The PDK used here is ASAP7 with modified .lib files: the timing, capacitance and power values were changed, while the .lef, .gds and wire RC files are unchanged. All results below are for the modified .lib, and differ from what the original PDK gives.

### src/rtl/cdc_sync_handshake.sv
// cdc_sync_handshake
//   Single-clock 4-phase req/ack buffer between a producer and a consumer.
//   The in_req and out_ack inputs are treated as asynchronous. Each one passes
//   through a SYNC_STAGES-flop synchronizer. Accepted words are held in a
//   BUFFER_DEPTH-entry FIFO and re-issued on the output handshake in order.
//
// Ports
//   clk       in   1           rising-edge clock
//   rst_n     in   1           asynchronous active-low reset
//   in_data   in   DATA_WIDTH  producer payload, stable from in_req rise to in_ack rise
//   in_req    in   1           producer request (4-phase)
//   in_ack    out  1           acknowledge to producer
//   out_data  out  DATA_WIDTH  payload to consumer, stable while out_req=1
//   out_req   out  1           request to consumer (4-phase)
//   out_ack   in   1           consumer acknowledge
//
// state    | meaning
// IN_IDLE  | waiting for in_req_s=1 with a free FIFO slot
// IN_ACK   | word captured, in_ack=1, waiting for in_req_s=0
// OUT_IDLE | waiting for the FIFO to hold a word
// OUT_REQ  | head presented, out_req=1, waiting for out_ack_s=1
// OUT_WAIT | head popped, out_req=0, waiting for out_ack_s=0

module cdc_sync_handshake #(
  parameter int DATA_WIDTH   = 8,
  parameter int BUFFER_DEPTH = 10,
  parameter int SYNC_STAGES  = 2
) (
  input  logic                  clk,
  input  logic                  rst_n,
  input  logic [DATA_WIDTH-1:0] in_data,
  input  logic                  in_req,
  output logic                  in_ack,
  output logic [DATA_WIDTH-1:0] out_data,
  output logic                  out_req,
  input  logic                  out_ack
);

  localparam int PTR_W = (BUFFER_DEPTH > 1) ? $clog2(BUFFER_DEPTH) : 1;
  localparam int CNT_W = $clog2(BUFFER_DEPTH + 1);
  localparam logic [PTR_W-1:0] PTR_LAST = PTR_W'(BUFFER_DEPTH - 1);
  localparam logic [CNT_W-1:0] CNT_FULL = CNT_W'(BUFFER_DEPTH);

  typedef enum logic {IN_IDLE, IN_ACK} in_state_e;
  typedef enum logic [1:0] {OUT_IDLE, OUT_REQ, OUT_WAIT} out_state_e;

  logic [SYNC_STAGES-1:0] in_req_sync_q;
  logic [SYNC_STAGES-1:0] out_ack_sync_q;
  logic                   in_req_s;
  logic                   out_ack_s;

  logic [DATA_WIDTH-1:0]  mem_q [BUFFER_DEPTH];
  logic [PTR_W-1:0]       wr_ptr_q, wr_ptr_d;
  logic [PTR_W-1:0]       rd_ptr_q, rd_ptr_d;
  logic [CNT_W-1:0]       count_q, count_d;
  logic                   wr_en, rd_en;
  logic                   full, empty;

  in_state_e              in_state_q, in_state_d;
  out_state_e             out_state_q, out_state_d;
  logic                   in_ack_q, in_ack_d;
  logic                   out_req_q, out_req_d;
  logic [DATA_WIDTH-1:0]  out_data_q, out_data_d;

  // Synchronizers: the FSMs see only the last flop of each chain.
  always_ff @(posedge clk or negedge rst_n) begin
    if (!rst_n) begin
      in_req_sync_q  <= '0;
      out_ack_sync_q <= '0;
    end else begin
      in_req_sync_q  <= {in_req_sync_q[SYNC_STAGES-2:0], in_req};
      out_ack_sync_q <= {out_ack_sync_q[SYNC_STAGES-2:0], out_ack};
    end
  end

  assign in_req_s  = in_req_sync_q[SYNC_STAGES-1];
  assign out_ack_s = out_ack_sync_q[SYNC_STAGES-1];

  assign full  = (count_q == CNT_FULL);
  assign empty = (count_q == '0);

  // Input FSM: a write happens only from IN_IDLE with a free slot, so a full
  // FIFO holds the producer off until the consumer pops.
  always_comb begin
    in_state_d = in_state_q;
    in_ack_d   = in_ack_q;
    wr_en      = 1'b0;
    case (in_state_q)
      IN_IDLE: begin
        if (in_req_s && !full) begin
          wr_en      = 1'b1;
          in_ack_d   = 1'b1;
          in_state_d = IN_ACK;
        end
      end
      IN_ACK: begin
        if (!in_req_s) begin
          in_ack_d   = 1'b0;
          in_state_d = IN_IDLE;
        end
      end
      default: begin
        in_ack_d   = 1'b0;
        in_state_d = IN_IDLE;
      end
    endcase
  end

  // Output FSM: the head stays in the FIFO while presented. It is popped
  // only when the consumer acknowledges it.
  always_comb begin
    out_state_d = out_state_q;
    out_req_d   = out_req_q;
    out_data_d  = out_data_q;
    rd_en       = 1'b0;
    case (out_state_q)
      OUT_IDLE: begin
        if (!empty) begin
          out_data_d  = mem_q[rd_ptr_q];
          out_req_d   = 1'b1;
          out_state_d = OUT_REQ;
        end
      end
      OUT_REQ: begin
        if (out_ack_s) begin
          out_req_d   = 1'b0;
          rd_en       = 1'b1;
          out_state_d = OUT_WAIT;
        end
      end
      OUT_WAIT: begin
        if (!out_ack_s) out_state_d = OUT_IDLE;
      end
      default: begin
        out_req_d   = 1'b0;
        out_state_d = OUT_IDLE;
      end
    endcase
  end

  // Pointer and count update. The depth need not be a power of two, so the
  // pointers wrap explicitly.
  always_comb begin
    wr_ptr_d = wr_ptr_q;
    rd_ptr_d = rd_ptr_q;
    count_d  = count_q;
    if (wr_en) wr_ptr_d = (wr_ptr_q == PTR_LAST) ? '0 : wr_ptr_q + PTR_W'(1);
    if (rd_en) rd_ptr_d = (rd_ptr_q == PTR_LAST) ? '0 : rd_ptr_q + PTR_W'(1);
    case ({wr_en, rd_en})
      2'b10:   count_d = count_q + CNT_W'(1);
      2'b01:   count_d = count_q - CNT_W'(1);
      default: count_d = count_q;
    endcase
  end

  always_ff @(posedge clk or negedge rst_n) begin
    if (!rst_n) begin
      in_state_q  <= IN_IDLE;
      out_state_q <= OUT_IDLE;
      in_ack_q    <= 1'b0;
      out_req_q   <= 1'b0;
      out_data_q  <= '0;
      wr_ptr_q    <= '0;
      rd_ptr_q    <= '0;
      count_q     <= '0;
    end else begin
      in_state_q  <= in_state_d;
      out_state_q <= out_state_d;
      in_ack_q    <= in_ack_d;
      out_req_q   <= out_req_d;
      out_data_q  <= out_data_d;
      wr_ptr_q    <= wr_ptr_d;
      rd_ptr_q    <= rd_ptr_d;
      count_q     <= count_d;
    end
  end

  // Storage needs no reset. The pointers and count define which entries hold data.
  always_ff @(posedge clk) begin
    if (wr_en) mem_q[wr_ptr_q] <= in_data;
  end

  assign in_ack   = in_ack_q;
  assign out_req  = out_req_q;
  assign out_data = out_data_q;

endmodule

### config.mk
export PLATFORM = asap7
export DESIGN_NAME = cdc_sync_handshake
export DESIGN_NICKNAME = d
export VERILOG_FILES = /design/src/rtl/cdc_sync_handshake.sv
export SDC_FILE = /design/constraint.sdc
export NUM_CORES = 1
export LEC_CHECK = 0
export ABC_AREA = 1
export BUFFER_PORTS_ARGS = -buffer_cell BUFx2_ASAP7_75t_R
export CORE_UTILIZATION = 58
export CORNER = TC
export DETAILED_ROUTE_END_ITERATION = 6
export PLACE_DENSITY_LB_ADDON = 0.05
export SYNTH_ARGS = -nofsm -noshare
export SYNTH_HDL_FRONTEND = slang
export SYNTH_SLANG_ARGS = --single-unit
export TC_NLDM_LIB_FILES = /design/modified/asap7sc7p5t_AO_RVT_TT_nldm_211120.lib /design/modified/asap7sc7p5t_INVBUF_RVT_TT_nldm_220122.lib /design/modified/asap7sc7p5t_OA_RVT_TT_nldm_211120.lib /design/modified/asap7sc7p5t_SIMPLE_RVT_TT_nldm_211120.lib /design/modified/asap7sc7p5t_SEQ_RVT_TT_nldm_220123.lib
### constraint.sdc
# times in ps, capacitances in fF
create_clock -name clk -period 749 [get_ports clk]
set_input_delay 149.8 -clock clk [delete_from_list [all_inputs] [get_ports clk]]
set_output_delay 149.8 -clock clk [all_outputs]
set_load 3 [all_outputs]
### asap7_excerpts/config.mk
# Some lines of asap7/config.mk
# The design's config.mk overrides what is set with ?=.
export DONT_USE_CELLS          = *x1p*_ASAP7* *xp*_ASAP7*
export DONT_USE_CELLS          += SDF* ICG*
export PLACE_DENSITY ?= 0.60
export MIN_ROUTING_LAYER       ?= M2
export MIN_CLK_ROUTING_LAYER   ?= M4
export MAX_ROUTING_LAYER       ?= M7
### asap7_excerpts/tech.lef
# Some lines of asap7/lef/asap7_tech_1x_201209.lef
LAYER M1
  TYPE ROUTING ;
  DIRECTION VERTICAL ;
  PITCH 0.036 ;
  WIDTH 0.018 ;
END M1
LAYER M2
  TYPE ROUTING ;
  DIRECTION HORIZONTAL ;
  WIDTH 0.018 ;
  PITCH 0.045 0.036 ;
END M2
LAYER M3
  TYPE ROUTING ;
  DIRECTION VERTICAL ;
  PITCH 0.036 ;
  WIDTH 0.018 ;
END M3
LAYER M4
  TYPE ROUTING ;
  DIRECTION HORIZONTAL ;
  PITCH 0.048 ;
  WIDTH 0.024 ;
END M4
LAYER M5
  TYPE ROUTING ;
  DIRECTION VERTICAL ;
  PITCH 0.048 ;
  WIDTH 0.024 ;
END M5
LAYER M6
  TYPE ROUTING ;
  DIRECTION HORIZONTAL ;
  PITCH 0.064 ;
  WIDTH 0.032 ;
END M6
LAYER M7
  TYPE ROUTING ;
  DIRECTION VERTICAL ;
  PITCH 0.064 ;
  WIDTH 0.032 ;
  TYPE ROUTING ;
  DIRECTION VERTICAL ;
END M7
# Some lines of asap7/lef/asap7sc7p5t_28_R_1x_220121a.lef
SITE asap7sc7p5t
  CLASS CORE ;
  SIZE 0.054 BY 0.270 ;
END asap7sc7p5t
### asap7_excerpts/setRC.tcl
# Some lines of asap7/setRC.tcl
# Resistance in kohm and capacitance in fF, per um of wire. Final timing uses extracted values instead.
set_layer_rc -layer M2 -resistance 4.62311E-02 -capacitance 1.84542E-01
set_layer_rc -layer M3 -resistance 3.63251E-02 -capacitance 1.53955E-01
set_layer_rc -layer M4 -resistance 2.03083E-02 -capacitance 1.89434E-01
set_layer_rc -layer M5 -resistance 1.93005E-02 -capacitance 1.71593E-01
set_layer_rc -layer M6 -resistance 1.18619E-02 -capacitance 1.76146E-01
set_layer_rc -layer M7 -resistance 1.25311E-02 -capacitance 1.47030E-01
set_wire_rc -signal -resistance 3.23151E-02 -capacitance 1.73323E-01
set_wire_rc -clock -resistance 5.13971E-02 -capacitance 1.44549E-01
### asap7_excerpts/modified/cells.lib
/* modified .lib: these are not the original PDK's values */
/* An excerpt, not the whole library; the values are the modified ones that the flow read. It holds,
   for a selection of cell families, the type with the most total area after synthesis of run 1.
   Some cells of the worst setup path after layout of run 1 are included. Delay tables are given for
   some arcs of that path, cut to the rows and columns near its slews and loads. The other tables
   are samples, cut to their first index points. All files have the units and conditions of the
   first. Other cells, attributes and tables are omitted. */
/* /design/modified/asap7sc7p5t_AO_RVT_TT_nldm_211120.lib (modified) */
library (asap7sc7p5t_AO_RVT_TT_nldm_211120) {
  delay_model : table_lookup;
  capacitive_load_unit (1,ff);
  leakage_power_unit : "1pW";
  time_unit : "1ps";
  voltage_unit : "1V";
  nom_voltage : 0.7;
  lu_table_template (delay_template_7x7_x1) {
    variable_1 : input_net_transition;
    variable_2 : total_output_net_capacitance;
  }
  cell (AOI21x1_ASAP7_75t_R) {
    area : 0.11664;
    leakage_power () {
      value : 63.4795;
    }
    pin (Y) {
      direction : output;
      function : "(!A1 * !B) + (!A2 * !B)";
      timing () {
        related_pin : "A1";
        timing_sense : negative_unate;
        timing_type : combinational;
        cell_rise (delay_template_7x7_x1) {
          index_1 ("5, 10");
          index_2 ("0.36, 0.72, 1.44");
          values ( \
            "8.88191, 10.5429, 13.7346", \
            "10.2376, 11.8829, 15.0936" \
          );
        }
      }
    }
    pin (A1) {
      direction : input;
      capacitance : 1.12365;
    }
    pin (A2) {
      direction : input;
      capacitance : 0.972922;
    }
    pin (B) {
      direction : input;
      capacitance : 1.14571;
    }
  }
}
/* /design/modified/asap7sc7p5t_INVBUF_RVT_TT_nldm_220122.lib (modified) */
library (asap7sc7p5t_INVBUF_RVT_TT_nldm_211120) {
  lu_table_template (delay_template_7x7_x1) {
    variable_1 : input_net_transition;
    variable_2 : total_output_net_capacitance;
  }
  cell (BUFx2_ASAP7_75t_R) {
    area : 0.0729;
    leakage_power () {
      value : 62.756;
    }
    pin (Y) {
      direction : output;
      function : "A";
      timing () {
        related_pin : "A";
        timing_sense : positive_unate;
        timing_type : combinational;
        cell_rise (delay_template_7x7_x1) {
          index_1 ("5, 10");
          index_2 ("1.44, 2.88, 5.76");
          values ( \
            "13.1971, 15.7809, 20.437", \
            "14.5824, 17.1119, 21.8533" \
          );
        }
      }
    }
    pin (A) {
      direction : input;
      capacitance : 0.395366;
    }
  }
  cell (INVx1_ASAP7_75t_R) {
    area : 0.04374;
    leakage_power () {
      value : 21.4867;
    }
    pin (Y) {
      direction : output;
      function : "!A";
      timing () {
        related_pin : "A";
        timing_sense : negative_unate;
        timing_type : combinational;
        cell_fall (delay_template_7x7_x1) {
          index_1 ("40, 80, 160");
          index_2 ("1.44, 2.88");
          values ( \
            "19.4266, 26.7957", \
            "25.8525, 36.1843", \
            "34.0504, 48.3584" \
          );
        }
      }
    }
    pin (A) {
      direction : input;
      capacitance : 0.626127;
    }
  }
  cell (INVx2_ASAP7_75t_R) {
    area : 0.05832;
    pin (Y) {
      direction : output;
      function : "!A";
      timing () {
        related_pin : "A";
        timing_sense : negative_unate;
        timing_type : combinational;
        cell_fall (delay_template_7x7_x1) {
          index_1 ("160, 320");
          index_2 ("5.76, 11.52, 23.04");
          values ( \
            "47.3148, 68.438, 99.9639", \
            "62.7688, 92.1545, 135.298" \
          );
        }
      }
    }
    pin (A) {
      direction : input;
      capacitance : 1.20474;
    }
  }
}
/* /design/modified/asap7sc7p5t_OA_RVT_TT_nldm_211120.lib (modified) */
library (asap7sc7p5t_OA_RVT_TT_nldm_211120) {
  lu_table_template (delay_template_7x7_x1) {
    variable_1 : input_net_transition;
    variable_2 : total_output_net_capacitance;
  }
  power_lut_template (power_template_7x7_x1) {
    variable_1 : input_transition_time;
    variable_2 : total_output_net_capacitance;
  }
  cell (OAI21x1_ASAP7_75t_R) {
    area : 0.11664;
    leakage_power () {
      value : 92.4561;
    }
    pin (Y) {
      direction : output;
      function : "(!A1 * !A2) + (!B)";
      timing () {
        related_pin : "A2";
        timing_sense : negative_unate;
        timing_type : combinational;
        cell_fall (delay_template_7x7_x1) {
          index_1 ("160, 320");
          index_2 ("0.72, 1.44");
          values ( \
            "24.4826, 30.0254", \
            "30.4788, 38.1317" \
          );
        }
      }
      internal_power () {
        related_pin : "B";
        when : "(!A1 * A2)";
        rise_power (power_template_7x7_x1) {
          index_1 ("5, 10");
          index_2 ("0.72, 1.44");
          values ( \
            "0.282213, 0.285244", \
            "0.273993, 0.279483" \
          );
        }
      }
    }
    pin (A1) {
      direction : input;
      capacitance : 1.09015;
    }
    pin (A2) {
      direction : input;
      capacitance : 0.933447;
    }
    pin (B) {
      direction : input;
      capacitance : 1.22568;
    }
  }
}
/* /design/modified/asap7sc7p5t_SIMPLE_RVT_TT_nldm_211120.lib (modified) */
library (asap7sc7p5t_SIMPLE_RVT_TT_nldm_211120) {
  lu_table_template (delay_template_7x7_x1) {
    variable_1 : input_net_transition;
    variable_2 : total_output_net_capacitance;
  }
  power_lut_template (power_template_7x7_x1) {
    variable_1 : input_transition_time;
    variable_2 : total_output_net_capacitance;
  }
  cell (AND2x2_ASAP7_75t_R) {
    area : 0.08748;
    leakage_power () {
      value : 74.893;
    }
    pin (Y) {
      direction : output;
      function : "(A * B)";
      timing () {
        related_pin : "A";
        timing_sense : positive_unate;
        timing_type : combinational;
        cell_rise (delay_template_7x7_x1) {
          index_1 ("5, 10, 20");
          index_2 ("1.44, 2.88, 5.76");
          values ( \
            "23.3497, 27.6554, 35.1361", \
            "24.8052, 29.0979, 36.6074", \
            "27.5792, 31.8645, 39.3548" \
          );
        }
      }
    }
    pin (A) {
      direction : input;
      capacitance : 0.352828;
    }
    pin (B) {
      direction : input;
      capacitance : 0.384215;
    }
  }
  cell (FAx1_ASAP7_75t_R) {
    area : 0.20412;
    leakage_power () {
      value : 89.1194;
    }
    pin (CON) {
      direction : output;
      function : "(!A * !B) + (!A * !CI) + (!B * !CI)";
      timing () {
        related_pin : "A";
        timing_sense : negative_unate;
        timing_type : combinational;
        cell_rise (delay_template_7x7_x1) {
          index_1 ("5, 10, 20");
          index_2 ("0.72, 1.44, 2.88");
          values ( \
            "17.0978, 22.1133, 32.0896", \
            "18.522, 23.5854, 33.5495", \
            "21.0704, 26.1275, 36.1312" \
          );
        }
      }
    }
    pin (SN) {
      direction : output;
      function : "(A * B * !CI) + (A * !B * CI) + (!A * B * CI) + (!A * !B * !CI)";
    }
    pin (A) {
      direction : input;
      capacitance : 2.02793;
    }
    pin (B) {
      direction : input;
      capacitance : 2.21635;
    }
    pin (CI) {
      direction : input;
      capacitance : 1.65885;
    }
  }
  cell (NAND2x1_ASAP7_75t_R) {
    area : 0.08748;
    leakage_power () {
      value : 40.1436;
    }
    pin (Y) {
      direction : output;
      function : "(!A) + (!B)";
      timing () {
        related_pin : "A";
        timing_sense : negative_unate;
        timing_type : combinational;
        cell_rise (delay_template_7x7_x1) {
          index_1 ("20, 40, 80, 160, 320");
          index_2 ("0.72, 1.44, 2.88, 5.76, 11.52, 23.04, 46.08");
          values ( \
            "12.4431, 14.8161, 19.4246, 28.4855, 46.5182, 82.3607, 154.219", \
            "16.8519, 20.003, 25.3947, 34.5401, 52.3743, 88.4365, 160.064", \
            "23.061, 27.5295, 34.7222, 46.0941, 64.4853, 100.093, 171.587", \
            "31.9422, 38.0407, 47.8494, 63.5858, 87.5502, 124.197, 195.55", \
            "45.3745, 53.4186, 66.8221, 88.1166, 121.061, 169.359, 244.354" \
          );
        }
      }
      internal_power () {
        related_pin : "B";
        rise_power (power_template_7x7_x1) {
          index_1 ("5, 10, 20");
          index_2 ("0.72, 1.44");
          values ( \
            "0.186139, 0.193544", \
            "0.178816, 0.184618", \
            "0.171572, 0.175986" \
          );
        }
      }
    }
    pin (A) {
      direction : input;
      capacitance : 0.752539;
    }
    pin (B) {
      direction : input;
      capacitance : 0.752652;
    }
  }
  cell (NOR2x1_ASAP7_75t_R) {
    area : 0.08748;
    leakage_power () {
      value : 54.9821;
    }
    pin (Y) {
      direction : output;
      function : "(!A * !B)";
      timing () {
        related_pin : "A";
        timing_sense : negative_unate;
        timing_type : combinational;
        cell_rise (delay_template_7x7_x1) {
          index_1 ("5, 10");
          index_2 ("0.72, 1.44, 2.88");
          values ( \
            "10.1608, 13.2324, 19.2834", \
            "11.8069, 14.9027, 20.9853" \
          );
        }
      }
    }
    pin (A) {
      direction : input;
      capacitance : 0.841142;
    }
    pin (B) {
      direction : input;
      capacitance : 0.854431;
    }
  }
  cell (OR3x1_ASAP7_75t_R) {
    area : 0.08748;
    leakage_power () {
      value : 74.0899;
    }
    pin (Y) {
      direction : output;
      function : "(A) + (B) + (C)";
      timing () {
        related_pin : "A";
        timing_sense : positive_unate;
        timing_type : combinational;
        cell_rise (delay_template_7x7_x1) {
          index_1 ("5, 10, 20");
          index_2 ("0.72, 1.44");
          values ( \
            "10.2446, 12.601", \
            "11.5349, 13.8869", \
            "13.7487, 16.1063" \
          );
        }
      }
    }
    pin (A) {
      direction : input;
      capacitance : 0.632915;
    }
    pin (B) {
      direction : input;
      capacitance : 0.591776;
    }
    pin (C) {
      direction : input;
      capacitance : 0.592082;
    }
  }
  cell (TIEHIx1_ASAP7_75t_R) {
    area : 0.04374;
    leakage_power () {
      value : 0.47349;
    }
    pin (H) {
      direction : output;
      function : "1";
    }
  }
  cell (XOR2x2_ASAP7_75t_R) {
    area : 0.16038;
    leakage_power () {
      value : 162.721;
    }
    pin (Y) {
      direction : output;
      function : "(A * !B) + (!A * B)";
      timing () {
        related_pin : "A";
        timing_sense : positive_unate;
        timing_type : combinational;
        when : "!B";
        cell_rise (delay_template_7x7_x1) {
          index_1 ("5, 10");
          index_2 ("1.44, 2.88");
          values ( \
            "20.3816, 23.8383", \
            "21.449, 24.9032" \
          );
        }
      }
    }
    pin (A) {
      direction : input;
      capacitance : 0.681419;
    }
    pin (B) {
      direction : input;
      capacitance : 0.719303;
    }
  }
}
/* /design/modified/asap7sc7p5t_SEQ_RVT_TT_nldm_220123.lib (modified) */
library (asap7sc7p5t_SEQ_RVT_TT_nldm_220123) {
  lu_table_template (delay_template_7x7) {
    variable_1 : input_net_transition;
    variable_2 : total_output_net_capacitance;
  }
  power_lut_template (passive_power_template_7x1) {
    variable_1 : input_transition_time;
  }
  cell (DFFASRHQNx1_ASAP7_75t_R) {
    area : 0.37908;
    pin (QN) {
      direction : output;
      function : "IQN";
      timing () {
        related_pin : "CLK";
        timing_sense : non_unate;
        timing_type : rising_edge;
        cell_rise (delay_template_7x7) {
          index_1 ("20, 40");
          index_2 ("1.44, 2.88, 5.76, 11.52");
          values ( \
            "60.9526, 69.393, 83.355, 107.411", \
            "66.4602, 74.9113, 88.8773, 112.909" \
          );
        }
      }
    }
    pin (CLK) {
      direction : input;
      capacitance : 0.36569;
    }
    pin (D) {
      direction : input;
      capacitance : 0.443726;
    }
    pin (RESETN) {
      direction : input;
      capacitance : 0.584434;
    }
    pin (SETN) {
      direction : input;
      capacitance : 0.852766;
    }
    ff (IQN,IQNN) {
      clear : "!SETN";
      clocked_on : "CLK";
      next_state : "!D";
      preset : "!RESETN";
    }
  }
  cell (DFFHQNx1_ASAP7_75t_R) {
    area : 0.2916;
    leakage_power () {
      value : 130.95;
    }
    pin (QN) {
      direction : output;
      function : "IQN";
    }
    pin (CLK) {
      direction : input;
      capacitance : 0.375041;
      internal_power () {
        when : "(!D * !QN)";
        fall_power (passive_power_template_7x1) {
          index_1 ("5, 10, 20");
          values ( \
            "0.608267, 0.604629, 0.598376" \
          );
        }
      }
    }
    pin (D) {
      direction : input;
      capacitance : 0.441469;
    }
    ff (IQN,IQNN) {
      clocked_on : "CLK";
      next_state : "!D";
    }
  }
}
# results with the modified .lib
### Yosys cells after proc, flatten, opt, wreduce, memory -nomap -nowiden

Memories as Yosys holds them, arrays and structs flattened. A register that Yosys moved wholly into a read port is not among the register bits.
Index checks and enable logic that the tools add are counted.
Widths: inputs -> output; s select.

* input bits: 12
* memories: 1
* bits in registers: 21
* memory bits (read-only): 0
* memory bits (writable): 80
* bits in latches: 0
* output and inout bits: 10

Memories
* mem_q: depth 10, width 8, rd ports 1, clocked after memory_dff 1, write ports 1, line 52 `logic [DATA_WIDTH-1:0] mem_q [BUFFER_DEPTH];`

* multipliers: 0
* reductions and logical operators: 10
* shifts and indexed selects: 0
* $lt $le $gt $ge: 0
* divide/modulo/power cells: 0
* equal/unequal tests: 12
* multiplexer cells: 21
* add/sub/neg operators: 4
* bitwise operators: 3

Operators by type and width (number)
* $add 4x1->4 const B: 3
* $eq 4x4->1 const B: 3
* $mux 1: 11
* $ne 2x2->1 const B: 5
* $mux 4: 2
* $pmux 4 s2: 1
* $mux 2: 3
* $pmux 2 s3: 1
* $reduce_and 3->1: 2
* $eq 2x1->1 const B: 2
* $eq 2x2->1 const B: 2
* $logic_not 4->1: 1
* $pmux 1 s2: 2
* $reduce_and 2->1: 2
* $sub 4x1->4 const B: 1
* $not 1->1: 3
* $pmux 1 s3: 1
* $logic_not 1->1: 2
* $logic_not 2->1: 1
* $reduce_bool 2->1: 1
* $logic_and 1x1->1: 1

### Logic depth before layout (Yosys ltp)

Gate-level depths: netlist of run 1.

* depth after elaboration: 7
* gate-level depth with buffers: 11

### Least setup slack after synthesis of run 1

No wires, ideal clock.

* path kind: reg-to-reg
* from: register out_state_q[1]
* to: register count_q[2]
* path buffers: 0
* clock period less this slack: 291.7 ps
* setup time: 18.5 ps
* arrival: 273.2 ps
* required time: 730.5 ps
* slack: 457.3 ps
* cell stages (with the launch flop): 12
* cell sequence: DFFASRHQNx1 -> INVx1 -> NOR2x1 -> NAND2x1 -> INVx1 -> NAND2x1 -> INVx1 -> FAx1 -> INVx1 -> NAND3x1 -> NAND2x1 -> XNOR2x2

* cells in the longest elaborated chain, start to end: 4

Ends and longest elaborated chain
* start: declaration: line 60 `out_state_e out_state_q, out_state_d;`
* start signal: assignment: line 168 `out_state_q <= out_state_d;`
* $eq 2x1->1 *: line 116 `case (out_state_q)`
* $mux 1 *: line 116
* $eq 2x1->1 or $eq 2x2->1 (tied branches): line 149 `case ({wr_en, rd_en})`
* $pmux 4 s2 or $reduce_bool 2->1 (tied branches)
* end signal: assignment: line 174 `count_q <= count_d;`
* end: declaration: line 55 `logic [CNT_W-1:0] count_q, count_d;`

Mark *: on every way between the ends. The rest lies on a longest branch, timed or not.
A chain may end at the register's enable or synchronous reset.

### Worst setup path after layout of run 1

* from: register wr_ptr_q[2]
* to: memory mem_q[5][1]

RTL lines
* start: declaration: line 53 `logic [PTR_W-1:0] wr_ptr_q, wr_ptr_d;`
* start signal: assignment: line 172 `wr_ptr_q <= wr_ptr_d;`
* end: declaration: line 52

No word-level cell before the write port.

### Cells and area after synthesis of run 1, for the excerpt's cell types

Cells by type
* DFFHQNx1: number 80, total area 23.328 sq um
* NAND2x1: number 193, total area 16.884 sq um
* DFFASRHQNx1: number 29, total area 10.993 sq um
* OAI21x1: number 60, total area 6.998 sq um
* INVx1: number 113, total area 4.943 sq um
* OR3x1: number 54, total area 4.724 sq um
* BUFx2: number 38, total area 2.770 sq um
* AOI21x1: number 14, total area 1.633 sq um
* NOR2x1: number 16, total area 1.400 sq um
* XOR2x2: number 8, total area 1.283 sq um
* AND2x2: number 8, total area 0.700 sq um
* FAx1: number 1, total area 0.204 sq um
* INVx2: number 3, total area 0.175 sq um
* TIEHIx1: number 1, total area 0.044 sq um
* other types (16): number 126, total area 18.065 sq um
* total: number 744, total area 94.143 sq um

### Worst setup path after layout of run 1, arc by arc

Loads are pin plus wire capacitance. Wire resistance can move a delay away from a plain table lookup.

* path kind: reg-to-reg
* launch clock arrival: 47.7 ps

Arcs
* DFFASRHQNx1: pins CLK -> QN, edges rise -> rise, input wire delay 0.0 ps, input transition 20.2 ps, fanout 4, load 4.68 fF, arc delay 78.0 ps
* INVx1: pins A -> Y, edges rise -> fall, input wire delay 0.4 ps, input transition 56.2 ps, fanout 2, load 1.53 fF, arc delay 22.5 ps
* NAND2x1: pins B -> Y, edges fall -> rise, input wire delay 0.1 ps, input transition 25.3 ps, fanout 26, load 28.99 fF, arc delay 95.9 ps
* INVx2: pins A -> Y, edges rise -> fall, input wire delay 4.7 ps, input transition 222.0 ps, fanout 9, load 10.29 fF, arc delay 71.9 ps
* NAND2x1: pins A -> Y, edges fall -> rise, input wire delay 0.6 ps, input transition 95.6 ps, fanout 24, load 22.06 fF, arc delay 98.6 ps
* OAI21x1: pins A2 -> Y, edges rise -> fall, input wire delay 7.2 ps, input transition 173.4 ps, fanout 1, load 0.84 fF, arc delay 25.9 ps
* NAND2x1: pins A -> Y, edges fall -> rise, input wire delay 0.1 ps, input transition 33.4 ps, fanout 1, load 0.50 fF, arc delay 14.5 ps

* arrival: 468.3 ps
* required time: 786.5 ps
* slack: 318.3 ps

# results with the modified .lib
==> out/metrics.cfg, run 1 <==
[yosys]
synth_flop_cell = DFFHQNx1
synth_area_um2 = 94.14
yosys.area_share.simple = 0.4110
synthTopCellsByArea = DFFHQNx1, NAND2x1, NAND3x1
synth_top_area_cell = DFFHQNx1
seq_area_frac_synth = 0.3646
yosysUniqueCellTypes = 30
synth_top_area_share = 0.2478
synth_comb_area_leader = simple AND/OR/NAND/NOR gates
synthAdderAreaFrac = 0.002168
synthXorXnorAreaFrac = 0.01533
synth_compound_area_frac = 0.1100
yosysMostFrequentCell = NAND2x1
async_flop_share = 0.2661
ys_seq_elements = 109
synth_cells = 744
syn_area_per_cell_um2 = 0.1265
yosys_warnings = 1
synth_commonest_cells = NAND2x1, INVx1, NAND3x1, DFFHQNx1, OAI21x1

[final_layout]
drive_gt1_frac = 0.09855
fin_nets = 769
insertedDiodeCount = 0
final_cell_area_um2 = 98.02
syn_to_final_growth_pct = 4.120

[cts]
cts_made_buffers = 9
tritoncts = done
cts.sinks = 109
ctsHoldBuffers = 0
cts_resized = 0
root_buffer = BUFx4
htree_num_levels = 3
post-cts-setup-buffers = 0
clk_pin_slew_worst_paths_ps = 21
clock_latency_ps = 49
clockBufferDepth = 2

[place]
post-dp-hpwl_mm = 1.202
dpl-instance-area_um2 = 95.79
io_buffer_count = 21
place_congestion = 0.5600

[global_routing]
grt_use_total = 0.1045
grt_max_degree = 51
grt_pass1_vias = 5465
grt_pass1_wl_mm = 2.808
grt-ovfl-total = 0

[hold_path]
whs_endpoint = in_req_sync_q[1]$_DFF_PN0_
hold_path_class = reg -> reg
hold_path_depth = 1
min-delay-start = in_req_sync_q[0]$_DFF_PN0_

[critical_path]
max_stage_delay_ps = 99
regToRegStartpoint = wr_ptr_q[2]$_DFFE_PN0P_
cp_top_family = simple AND/OR/NAND/NOR gates
end_kind = flip-flop
cp.arrival_ps = 468
rr_worst_depth = 6
crit_fanout = 26
crit_required_ps = 787
path_common_cell = NAND2x1
crit_buf_inv = 2
reg2reg_setup_slack_ps = 318
crit_chain = INVx1 -> NAND2x1 -> INVx2 -> NAND2x1 -> OAI21x1 -> NAND2x1
worstSetupPathType = reg -> reg
crit_path_start_kind = flip-flop
cp_slowest_cell = NAND2x1
rr_endpoint = mem_q[5][1]$_DFFE_PP_

[timing]
rsz0062_at_grt = no
final_max_slew_viol_count = 0
tightest_slew_ps = 246.5
finalSetupViolations = 0
fin_skew_ps = 3.864
max_freq_mhz = 2322
slew-limit-headroom = 0.2298
period_needed_ps = 430.7
fin_crit_sh = 0.5751
setup_tns_ps = 0
final_hold_viol_count = 0

[route]
routed_wl_mm = 1.777
drt-initial-drc-count = 104
num_vias = 5935
drc = 0
via_per_inst = 6.958
wl_per_cell_um = 2.083
ant_nets = 0
drt_pre_antenna_iters = 4

[die]
ios = 22
chipWidth_um = 14.74
core_area_um2 = 157.6
start_util = 0.5973
die_y_um = 14.74
dieArea_um2 = 217.3
rows = 46

[flow_run]
drv_cap = 0

[outcome]
status = complete, no violations

[power]
p_leak_uw = 0.03434
power_uw = 1051
cellPowerDensity_mw_per_mm2 = 10730
vdd_ir_drop_max_v = 0.002763

report_power, final:
| group | switching, uW | total (uW) | leakage (uW) | internal (uW) |
|---|---|---|---|---|
| registers | 71.4 | 415 | 0.0134 | 343 |
| logic | 307 | 522 | 0.0196 | 215 |
| clock network | 50.1 | 115 | 0.00137 | 64.8 |
state kept, by name, summed over array words and instances, names as in the netlist:
name / count
out_data: 8
out_state_q: 2
in_state_q: 1
in_ack: 1
mem_q: 80
rd_ptr_q: 4
out_req: 1
count_q: 4
in_req_sync_q: 2
wr_ptr_q: 4
out_ack_sync_q: 2
per-layer routing:
layer,GRT usage,wire length (um)
M5,0.01660,21
M7,0,0
M4,0.02427,144
M3,0.2153,888
M6,0,0
M2,0.2504,722
per-stage QoR:
stage / util / setup WS [ps] / std cells / hold WS [ps]
after floorplan: - / 457.3 / 772 / 46.55
after CTS: 0.6219 / 325.4 / 853 / 47.29
after detailed placement: 0.6078 / 321.9 / 837 / 48.05
after global routing: 0.6219 / 309.8 / 853 / 48.91
after global placement: 0.6078 / 328.6 / 837 / 47.37
final: 0.6219 / 318.3 / 853 / 46.75
worst max path at each step:
stage / slack, ps / startpoint / depth (start not counted) / endpoint
after global placement: 329 / wr_ptr_q[2]$_DFFE_PN0P_ / 6 / mem_q[5][6]$_DFFE_PP_
after floorplan: 457 / out_state_q[1]$_DFFE_PN0P_ / 11 / count_q[2]$_DFFE_PN0P_
after detailed placement: 322 / wr_ptr_q[2]$_DFFE_PN0P_ / 6 / mem_q[5][1]$_DFFE_PP_
final: 318 / wr_ptr_q[2]$_DFFE_PN0P_ / 6 / mem_q[5][1]$_DFFE_PP_
after CTS: 325 / wr_ptr_q[2]$_DFFE_PN0P_ / 6 / mem_q[5][1]$_DFFE_PP_
after global routing: 310 / wr_ptr_q[2]$_DFFE_PN0P_ / 6 / mem_q[5][2]$_DFFE_PP_
layout make-up:
| class | count | area [um^2] |
|---|---|---|
| clock inverters | 2 | 0.1604 |
| tie cells | 29 | 1.268 |
| repair buffers | 22 | 1.618 |
| inverters | 117 | 5.205 |
| well taps | 92 | 2.683 |
| multi-input cells | 468 | 50.69 |
| clock buffers | 14 | 2.070 |
| flip-flops and latches | 109 | 34.32 |
| fillers | 865 | 59.59 |
cell usage in the layout (no fill, tap or decap), drive strengths merged, types with 2 or more instances in the layout:
master,count
AND2,8
AND3,4
AO21,6
AOI21,14
BUF,36
DFFASRHQN,29
DFFHQN,80
INV,119
NAND2,197
NAND3,85
NOR2,16
OA21,9
OAI21,60
OR3,54
OR4,2
TIEHI,29
XOR2,8
logic make-up (layout without fill, tap and decap cells):
kind of cell / Yosys count / in the layout
other cells: 1 / 29
simple gates: 367 / 367
compound gates: 91 / 91
xor+xnor: 9 / 9
flops: 109 / 109
buf+inv: 166 / 155
fa+ha+maj: 1 / 1
No activity file was read; power rests on OpenSTA's default activity.
==> run 2: changes to the inputs <==
--- a/config.mk
+++ b/config.mk
@@ -7,7 +7,7 @@
 export LEC_CHECK = 0
 export ABC_AREA = 1
 export BUFFER_PORTS_ARGS = -buffer_cell BUFx2_ASAP7_75t_R
-export CORE_UTILIZATION = 58
+export CORE_UTILIZATION = 56
 export CORNER = TC
 export DETAILED_ROUTE_END_ITERATION = 6
 export PLACE_DENSITY_LB_ADDON = 0.05
==> constraint.sdc (replaced) <==
# times in ps, capacitances in fF
create_clock -name clk -period 395 [get_ports clk]
set_input_delay 79 -clock clk [delete_from_list [all_inputs] [get_ports clk]]
set_output_delay 79 -clock clk [all_outputs]
set_load 3 [all_outputs]
# results with the modified .lib
==> run 2 against run 1 <==
Utilization shrank 2.0 points. Clock power up 58%. Largest cell class unchanged. Wire length down 3.0%. Critical endpoint is now count_q[2]$_DFFE_PN0P_. Critical path type unchanged. Register-to-register slack got worse by 240 ps. Power rose by 87%.
==> out/metrics.cfg, run 2 (synthesis gave the netlist of run 1 again) <==
[hold_path]
hold_path_class = in -> reg
whs_endpoint = out_ack_sync_q[0]$_DFF_PN0_
min-delay-start = out_ack
hold_path_depth = 1  ; unchanged

[cts]
clk_pin_slew_worst_paths_ps = 21  ; about the same
clock_latency_ps = 49  ; about the same
cts_resized = 0  ; unchanged
cts.sinks = 109  ; unchanged
post-cts-setup-buffers = 0  ; unchanged
tritoncts = done
cts_made_buffers = 9  ; unchanged
ctsHoldBuffers = 0  ; unchanged
htree_num_levels = 3  ; unchanged
root_buffer = BUFx4
clockBufferDepth = 2  ; unchanged

[critical_path]
cp_slowest_cell = DFFASRHQNx1
cp.arrival_ps = 347  ; -121 ps
rr_worst_depth = 11  ; +5
end_kind = flip-flop
crit_fanout = 7  ; -73%
max_stage_delay_ps = 67  ; -31 ps
reg2reg_setup_slack_ps = 80  ; -238 ps
worstSetupPathType = reg -> reg
path_common_cell = INVx1
crit_chain = INVx1 -> NOR2x1 -> NAND2x1 -> INVx1 -> NAND2x1 -> INVx1 -> FAx1 -> INVx1 -> NAND3x1 -> NAND2x1 -> XNOR2x2
crit_required_ps = 427  ; -359 ps
rr_endpoint = count_q[2]$_DFFE_PN0P_
regToRegStartpoint = out_state_q[1]$_DFFE_PN0P_
crit_path_start_kind = flip-flop

[route]
routed_wl_mm = 1.723  ; -3.0%
drt_pre_antenna_iters = 4  ; unchanged
num_vias = 5861  ; -1.2%
wl_per_cell_um = 1.990  ; -4.5%
drt-initial-drc-count = 56  ; -46%
ant_nets = 0  ; unchanged
drc = 0  ; unchanged
via_per_inst = 6.768  ; -2.7%

[final_layout]
final_cell_area_um2 = 98.58  ; +0.57%
largest_reg_flops = 80  ; unchanged
top_register = mem_q
fin_nets = 780  ; +1.4%
finish.utilization = 0.6019  ; -0.02004
layout_commonest_cell = NAND2x1
syn_to_final_growth_pct = 4.708
drive_gt1_frac = 0.1114  ; +0.01284
insertedDiodeCount = 0  ; unchanged
final_cell_mix = NAND2x1, INVx1, NAND3x1

[power]
power.switching_uw = 807.6  ; +89%
p_sw_frac = 0.4099  ; +0.002544
cellPowerDensity_mw_per_mm2 = 19990  ; +86%
p_leak_uw = 0.03461  ; +0.77%
p_comb_frac = 0.524  ; +0.028
p_int_uw = 1163  ; +87%
clkPwrFrac = 0.092  ; -0.017
vdd_ir_drop_max_v = 0.005810  ; +110%
p_seq_frac = 0.384  ; -0.010

[die]
ios = 22  ; unchanged
start_util = 0.5748  ; -0.02249
core_area_um2 = 163.8  ; +3.9%
rows = 47  ; +2.2%
die_y_um = 14.97  ; +1.5%
chipWidth_um = 14.97  ; +1.5%
dieArea_um2 = 224.0  ; +3.1%

[timing]
slew-limit-headroom = 0.3806  ; +0.1508
rsz0062_at_grt = no
period_needed_ps = 315.1  ; -115.6 ps
fin_crit_sh = 0.7978  ; +0.2227
whs_ps = 26.56  ; -20.20 ps
fin_skew_ps = 4.182  ; +0.3178 ps
tightest_slew_ps = 198.2  ; -48.26 ps
max_freq_mhz = 3173  ; +37%
setup_tns_ps = 0  ; unchanged
final_max_slew_viol_count = 0  ; unchanged
finalSetupViolations = 0  ; unchanged
final_hold_viol_count = 0  ; unchanged

[place]
place_congestion = 0.5680  ; +1.4%
io_buffer_count = 21  ; unchanged
dpl-instance-area_um2 = 96.81  ; +1.1%
post-dp-hpwl_mm = 1.162  ; -3.3%

[global_routing]
grt_use_total = 0.09538  ; -0.009075
grt_pass1_wl_mm = 2.743  ; -2.3%
grt_max_degree = 50  ; -2.0%
grt_pass1_vias = 5473  ; +0.15%
grt-ovfl-total = 0  ; unchanged

[outcome]
status = complete, no violations

[flow_run]
drv_cap = 0  ; unchanged

-- run 2: how the worst max path moves through the flow --
stage	from	endpoint	slack, ps
2_1_floorplan	out_state_q[1]$_DFFE_PN0P_	count_q[2]$_DFFE_PN0P_	103
3_3_place_gp	out_state_q[1]$_DFFE_PN0P_	count_q[2]$_DFFE_PN0P_	92
3_5_place_dp	out_state_q[1]$_DFFE_PN0P_	count_q[2]$_DFFE_PN0P_	83
4_1_cts	out_state_q[1]$_DFFE_PN0P_	count_q[2]$_DFFE_PN0P_	79
5_1_grt	out_state_q[1]$_DFFE_PN0P_	count_q[2]$_DFFE_PN0P_	64
6_report	out_state_q[1]$_DFFE_PN0P_	count_q[2]$_DFFE_PN0P_	80
-- run 2: final cells by class --
cell class / instances / area (um^2)
flip-flops and latches: 109 / 34.32
repair buffers: 33 / 2.581
clock inverters: 4 / 0.2916
fillers: 905 / 65.20
clock buffers: 12 / 1.473
inverters: 117 / 5.205
tie cells: 29 / 1.268
multi-input cells: 468 / 50.69
well taps: 94 / 2.741
-- run 2: through the flow --
stage,setup slack [ps],instances,power (uW)
final,79.87,866,1970
after global routing,64.01,866,2048
after CTS,79.04,866,1979
after floorplan,103.3,772,1696
after global placement,91.61,850,1790
after detailed placement,83.34,850,1806
-- run 2: metal layers --
metal,track usage,routed length [um],vias to the layer above
M1,-,-,2322
M2,0.2322,725,3299
M3,0.1930,868,215
M4,0.01363,98,25
M5,0.02418,30,0
M6,0,0,0
M7,0,0,-
-- run 2: worst max-delay path, delay by kind of cell, from the launching register on --
| family | cells | cell delay (ps) |
|---|---|---|
| xor gates and xnor gates | 1 | 25 |
| buffers and inverters | 4 | 92 |
| DFF | 1 | 67 |
| adders and majority gates | 1 | 27 |
| and+or+nand+nor | 5 | 87 |
-- run 2: power groups by stage --
stage	registers (uW)	logic, uW	clock network (uW)
floorplan	755	941	0
global placement	770	1020	0
detailed placement	773	1030	0
CTS	758	1040	184
global route	768	1090	193
finish	757	1030	182
==> run 3: changes to the inputs <==
--- a/config.mk
+++ b/config.mk
@@ -5,7 +5,7 @@
 export SDC_FILE = /design/constraint.sdc
 export NUM_CORES = 1
 export LEC_CHECK = 0
-export ABC_AREA = 1
+export ABC_AREA = 0
 export BUFFER_PORTS_ARGS = -buffer_cell BUFx2_ASAP7_75t_R
 export CORE_UTILIZATION = 56
 export CORNER = TC
==> constraint.sdc (replaced) <==
# times in ps, capacitances in fF
create_clock -name clk -period 270 [get_ports clk]
set_input_delay 54 -clock clk [delete_from_list [all_inputs] [get_ports clk]]
set_output_delay 54 -clock clk [all_outputs]
set_load 3 [all_outputs]
# results with the modified .lib
==> run 3 against run 2 <==
Final area is 19% lower. Clock power is 46% higher. Combinational power is 31% higher. Wire length is 23% lower. Synthesized cell count is 28% lower. Critical path type unchanged. Critical endpoint is now mem_q[2][5]$_DFFE_PP_. Largest power group unchanged. Highest routed layer unchanged.
==> out/metrics.cfg, run 3 <==
[final_layout]
fin_nets = 595  ; -24%
fin_cells = 671  ; -23%
finish.utilization = 0.6137  ; +0.01177
top_register = mem_q
drive_gt1_frac = 0.2828  ; +0.1714
final_cell_area_um2 = 79.67  ; -19%
syn_to_final_growth_pct = 8.048
layout_commonest_cell = AO21x1
final_cell_mix = AO21x1, DFFHQNx1, NOR2x1
insertedDiodeCount = 0  ; unchanged
largest_reg_flops = 80  ; unchanged

[global_routing]
grt_pass1_wl_mm = 2.139  ; -22%
grt_use_total = 0.09456  ; -0.0008279
grt-ovfl-total = 0  ; unchanged
grt_max_degree = 46  ; -8.0%
grt_pass1_vias = 4238  ; -23%

[critical_path]
end_kind = flip-flop
rr_endpoint = mem_q[2][5]$_DFFE_PP_
cp.arrival_ps = 303  ; -45 ps
crit_chain = NAND2x1 -> OA211x2 -> BUFx3 -> AND5x2 -> BUFx6f -> NOR2x1 -> AO21x2
regToRegStartpoint = count_q[0]$_DFFE_PN0P_
crit_required_ps = 314  ; -113 ps
max_stage_delay_ps = 62  ; -6 ps
cp_slowest_cell = DFFASRHQNx1
crit_path_start_kind = flip-flop
worstSetupPathType = reg -> reg
reg2reg_setup_slack_ps = 11  ; -69 ps
rr_worst_depth = 7  ; -4
crit_fanout = 15  ; +8

[yosys]
synth_top_area_cell = DFFHQNx1
async_flop_share = 0.2661  ; unchanged
seq_area_frac_synth = 0.4655  ; +0.1009
synth_cells = 536  ; -28%
yosys_warnings = 1  ; unchanged
synthTopCellsByArea = DFFHQNx1, DFFASRHQNx1, AO21x1
synth_commonest_cells = AO21x1, DFFHQNx1, NOR2x1, AND2x2, INVx1
syn_area_per_cell_um2 = 0.1376  ; +8.7%
synth_area_um2 = 73.73  ; -22%
yosysUniqueCellTypes = 32  ; +6.7%
yosysMostFrequentCell = AO21x1
synth_top_area_share = 0.3164  ; +0.06860
ys_seq_elements = 109  ; unchanged
synth_flop_cell = DFFHQNx1

[route]
routed_wl_mm = 1.330  ; -23%
wl_m3_um = 623  ; -28%
drt-initial-drc-count = 143  ; +160%
wl_m4_um = 115  ; +17%
via_per_inst = 6.881  ; +1.7%
wl_m2_um = 573  ; -21%
drt_pre_antenna_iters = 4  ; unchanged
num_vias = 4617  ; -21%
ant_nets = 0  ; unchanged
wl_per_cell_um = 1.982  ; -0.38%
drc = 0  ; unchanged

[power]
power.switching_uw = 757.3  ; -6.2%
cellPowerDensity_mw_per_mm2 = 33780  ; +69%
clkPwrFrac = 0.099  ; +0.007
p_int_uw = 1934  ; +66%
vdd_ir_drop_max_v = 0.009632  ; +66%
p_sw_frac = 0.2814  ; -0.1285
p_leak_uw = 0.03278  ; -5.3%
p_seq_frac = 0.398  ; +0.014
p_comb_frac = 0.503  ; -0.021

[place]
place_inst = 653  ; -23%
place_congestion = 0.5705  ; +0.44%
dpl-instance-area_um2 = 77.70  ; -20%
io_buffer_count = 21  ; unchanged
post-dp-hpwl_um = 896.5  ; -23%

[die]
start_util = 0.5679  ; -0.006876
core_area_um2 = 129.8  ; -21%
ios = 22  ; unchanged
chipWidth_um = 13.47  ; -10%
rows = 42  ; -11%
dieArea_um2 = 181.5  ; -19%
die_y_um = 13.47  ; -10%

[cts]
tritoncts = done
clock_latency_ps = 47  ; -2 ps
root_buffer = BUFx4
clockBufferDepth = 2  ; unchanged
cts.sinks = 109  ; unchanged
htree_num_levels = 3  ; unchanged
clk_pin_slew_worst_paths_ps = 20  ; about the same
cts_made_buffers = 9  ; unchanged

[timing]
whs_ps = 10.54  ; -16.02 ps
fin_crit_sh = 0.9588  ; +0.1610
setup_tns_ps = 0  ; unchanged
final_hold_viol_count = 0  ; unchanged
max_freq_mhz = 3863  ; +22%
period_needed_ps = 258.9  ; -56.26 ps
finalSetupViolations = 0  ; unchanged
slew-limit-headroom = 0.7066  ; +0.3260
tightest_slew_ps = 93.90  ; -104.3 ps
rsz0062_at_grt = no
fin_skew_ps = 2.719  ; -1.463 ps
final_max_slew_viol_count = 0  ; unchanged

[hold_path]
hold_path_class = in -> async

[outcome]
status = complete, no violations

[flow_run]
drv_cap = 0  ; unchanged

-- run 3: cell types whose count changed in the layout (fill, tap and decap cells not counted), moves of 51 or more --
cell and delta:
OAI21x1 -51, NOR2x1 +54, NAND2x1 -170, AO21x1 +99
NAND3x1 -84, INVx1 -80
-- run 3: timing repair --
item                                    CTS  global route
setup buffers                             0             0
hold buffers                              0             2
hold endpoints to repair                  0             2
gates resized for setup                   0             0
endpoints found under the setup margin    0             8
-- run 3: critical path: cells and delay by family, from the launching register on --
kind | cells | cell delay [ps]
AND/OR/NAND/NOR | 3 | 81
AO/OA/AOI/OAI | 2 | 62
flip-flops | 1 | 62
buffers and inverters | 2 | 45
-- run 3: worst max path at each step --
stage / startpoint / to / cells after the start
after global routing: count_q[0]$_DFFE_PN0P_ / mem_q[8][7]$_DFFE_PP_ / 7
after global placement: in_req_sync_q[1]$_DFF_PN0_ / mem_q[2][5]$_DFFE_PP_ / 7
after CTS: count_q[0]$_DFFE_PN0P_ / mem_q[2][5]$_DFFE_PP_ / 7
final: count_q[0]$_DFFE_PN0P_ / mem_q[2][5]$_DFFE_PP_ / 7
after floorplan: count_q[3]$_DFFE_PN0P_ / count_q[2]$_DFFE_PN0P_ / 9
after detailed placement: in_req_sync_q[1]$_DFF_PN0_ / mem_q[2][5]$_DFFE_PP_ / 7
-- run 3: stage by stage --
| step | power, uW | setup WS, ps |
|---|---|---|
| floorplan | 2286 | -7.855 |
| global route | 2780 | 1.156 |
| CTS | 2696 | 3.862 |
| finish | 2691 | 11.13 |
| detailed placement | 2441 | 9.023 |
| global placement | 2432 | 10.44 |
-- run 3: final cells by class --
type	count	area, um^2
Tap cell	84	2.449
Multi-Input combinational cell	348	33.93
Sequential cell	109	34.32
Clock inverter	2	0.1312
Inverter	32	1.400
Fill cell	727	50.16
Clock buffer	14	1.691
Tie cell	29	1.268
Timing Repair Buffer	53	4.476
-- run 3: metal layers --
layer | up-vias | GRT usage | share of wire
M1 | 1842 | - | -
M2 | 2535 | 0.2364 | 0.43
M3 | 219 | 0.1819 | 0.47
M4 | 21 | 0.02892 | 0.086
M5 | 0 | 0.01639 | 0.014
M6 | 0 | 0 | 0
M7 | - | 0 | 0
-- run 3: power by group through the flow --
stage | combinational, uW | clock (uW) | sequential, uW
3_3_place_gp | 1340 | 0 | 1090
6_report | 1350 | 265 | 1070
2_1_floorplan | 1210 | 0 | 1070
5_1_grt | 1410 | 282 | 1090
4_1_cts | 1350 | 270 | 1070
3_5_place_dp | 1350 | 0 | 1090
-- run 3: kinds of logic after synthesis --
logic type               after synthesis  synth area share
other                                  1         0.0005932
XOR/XNOR                               9           0.01958
AO/OA/AOI/OAI                        166            0.2242
adder cells (fa/ha/maj)                1          0.002768
flip-flops                           109            0.4655
buffers and inverters                 78           0.07455
AND/OR/NAND/NOR                      172            0.2128
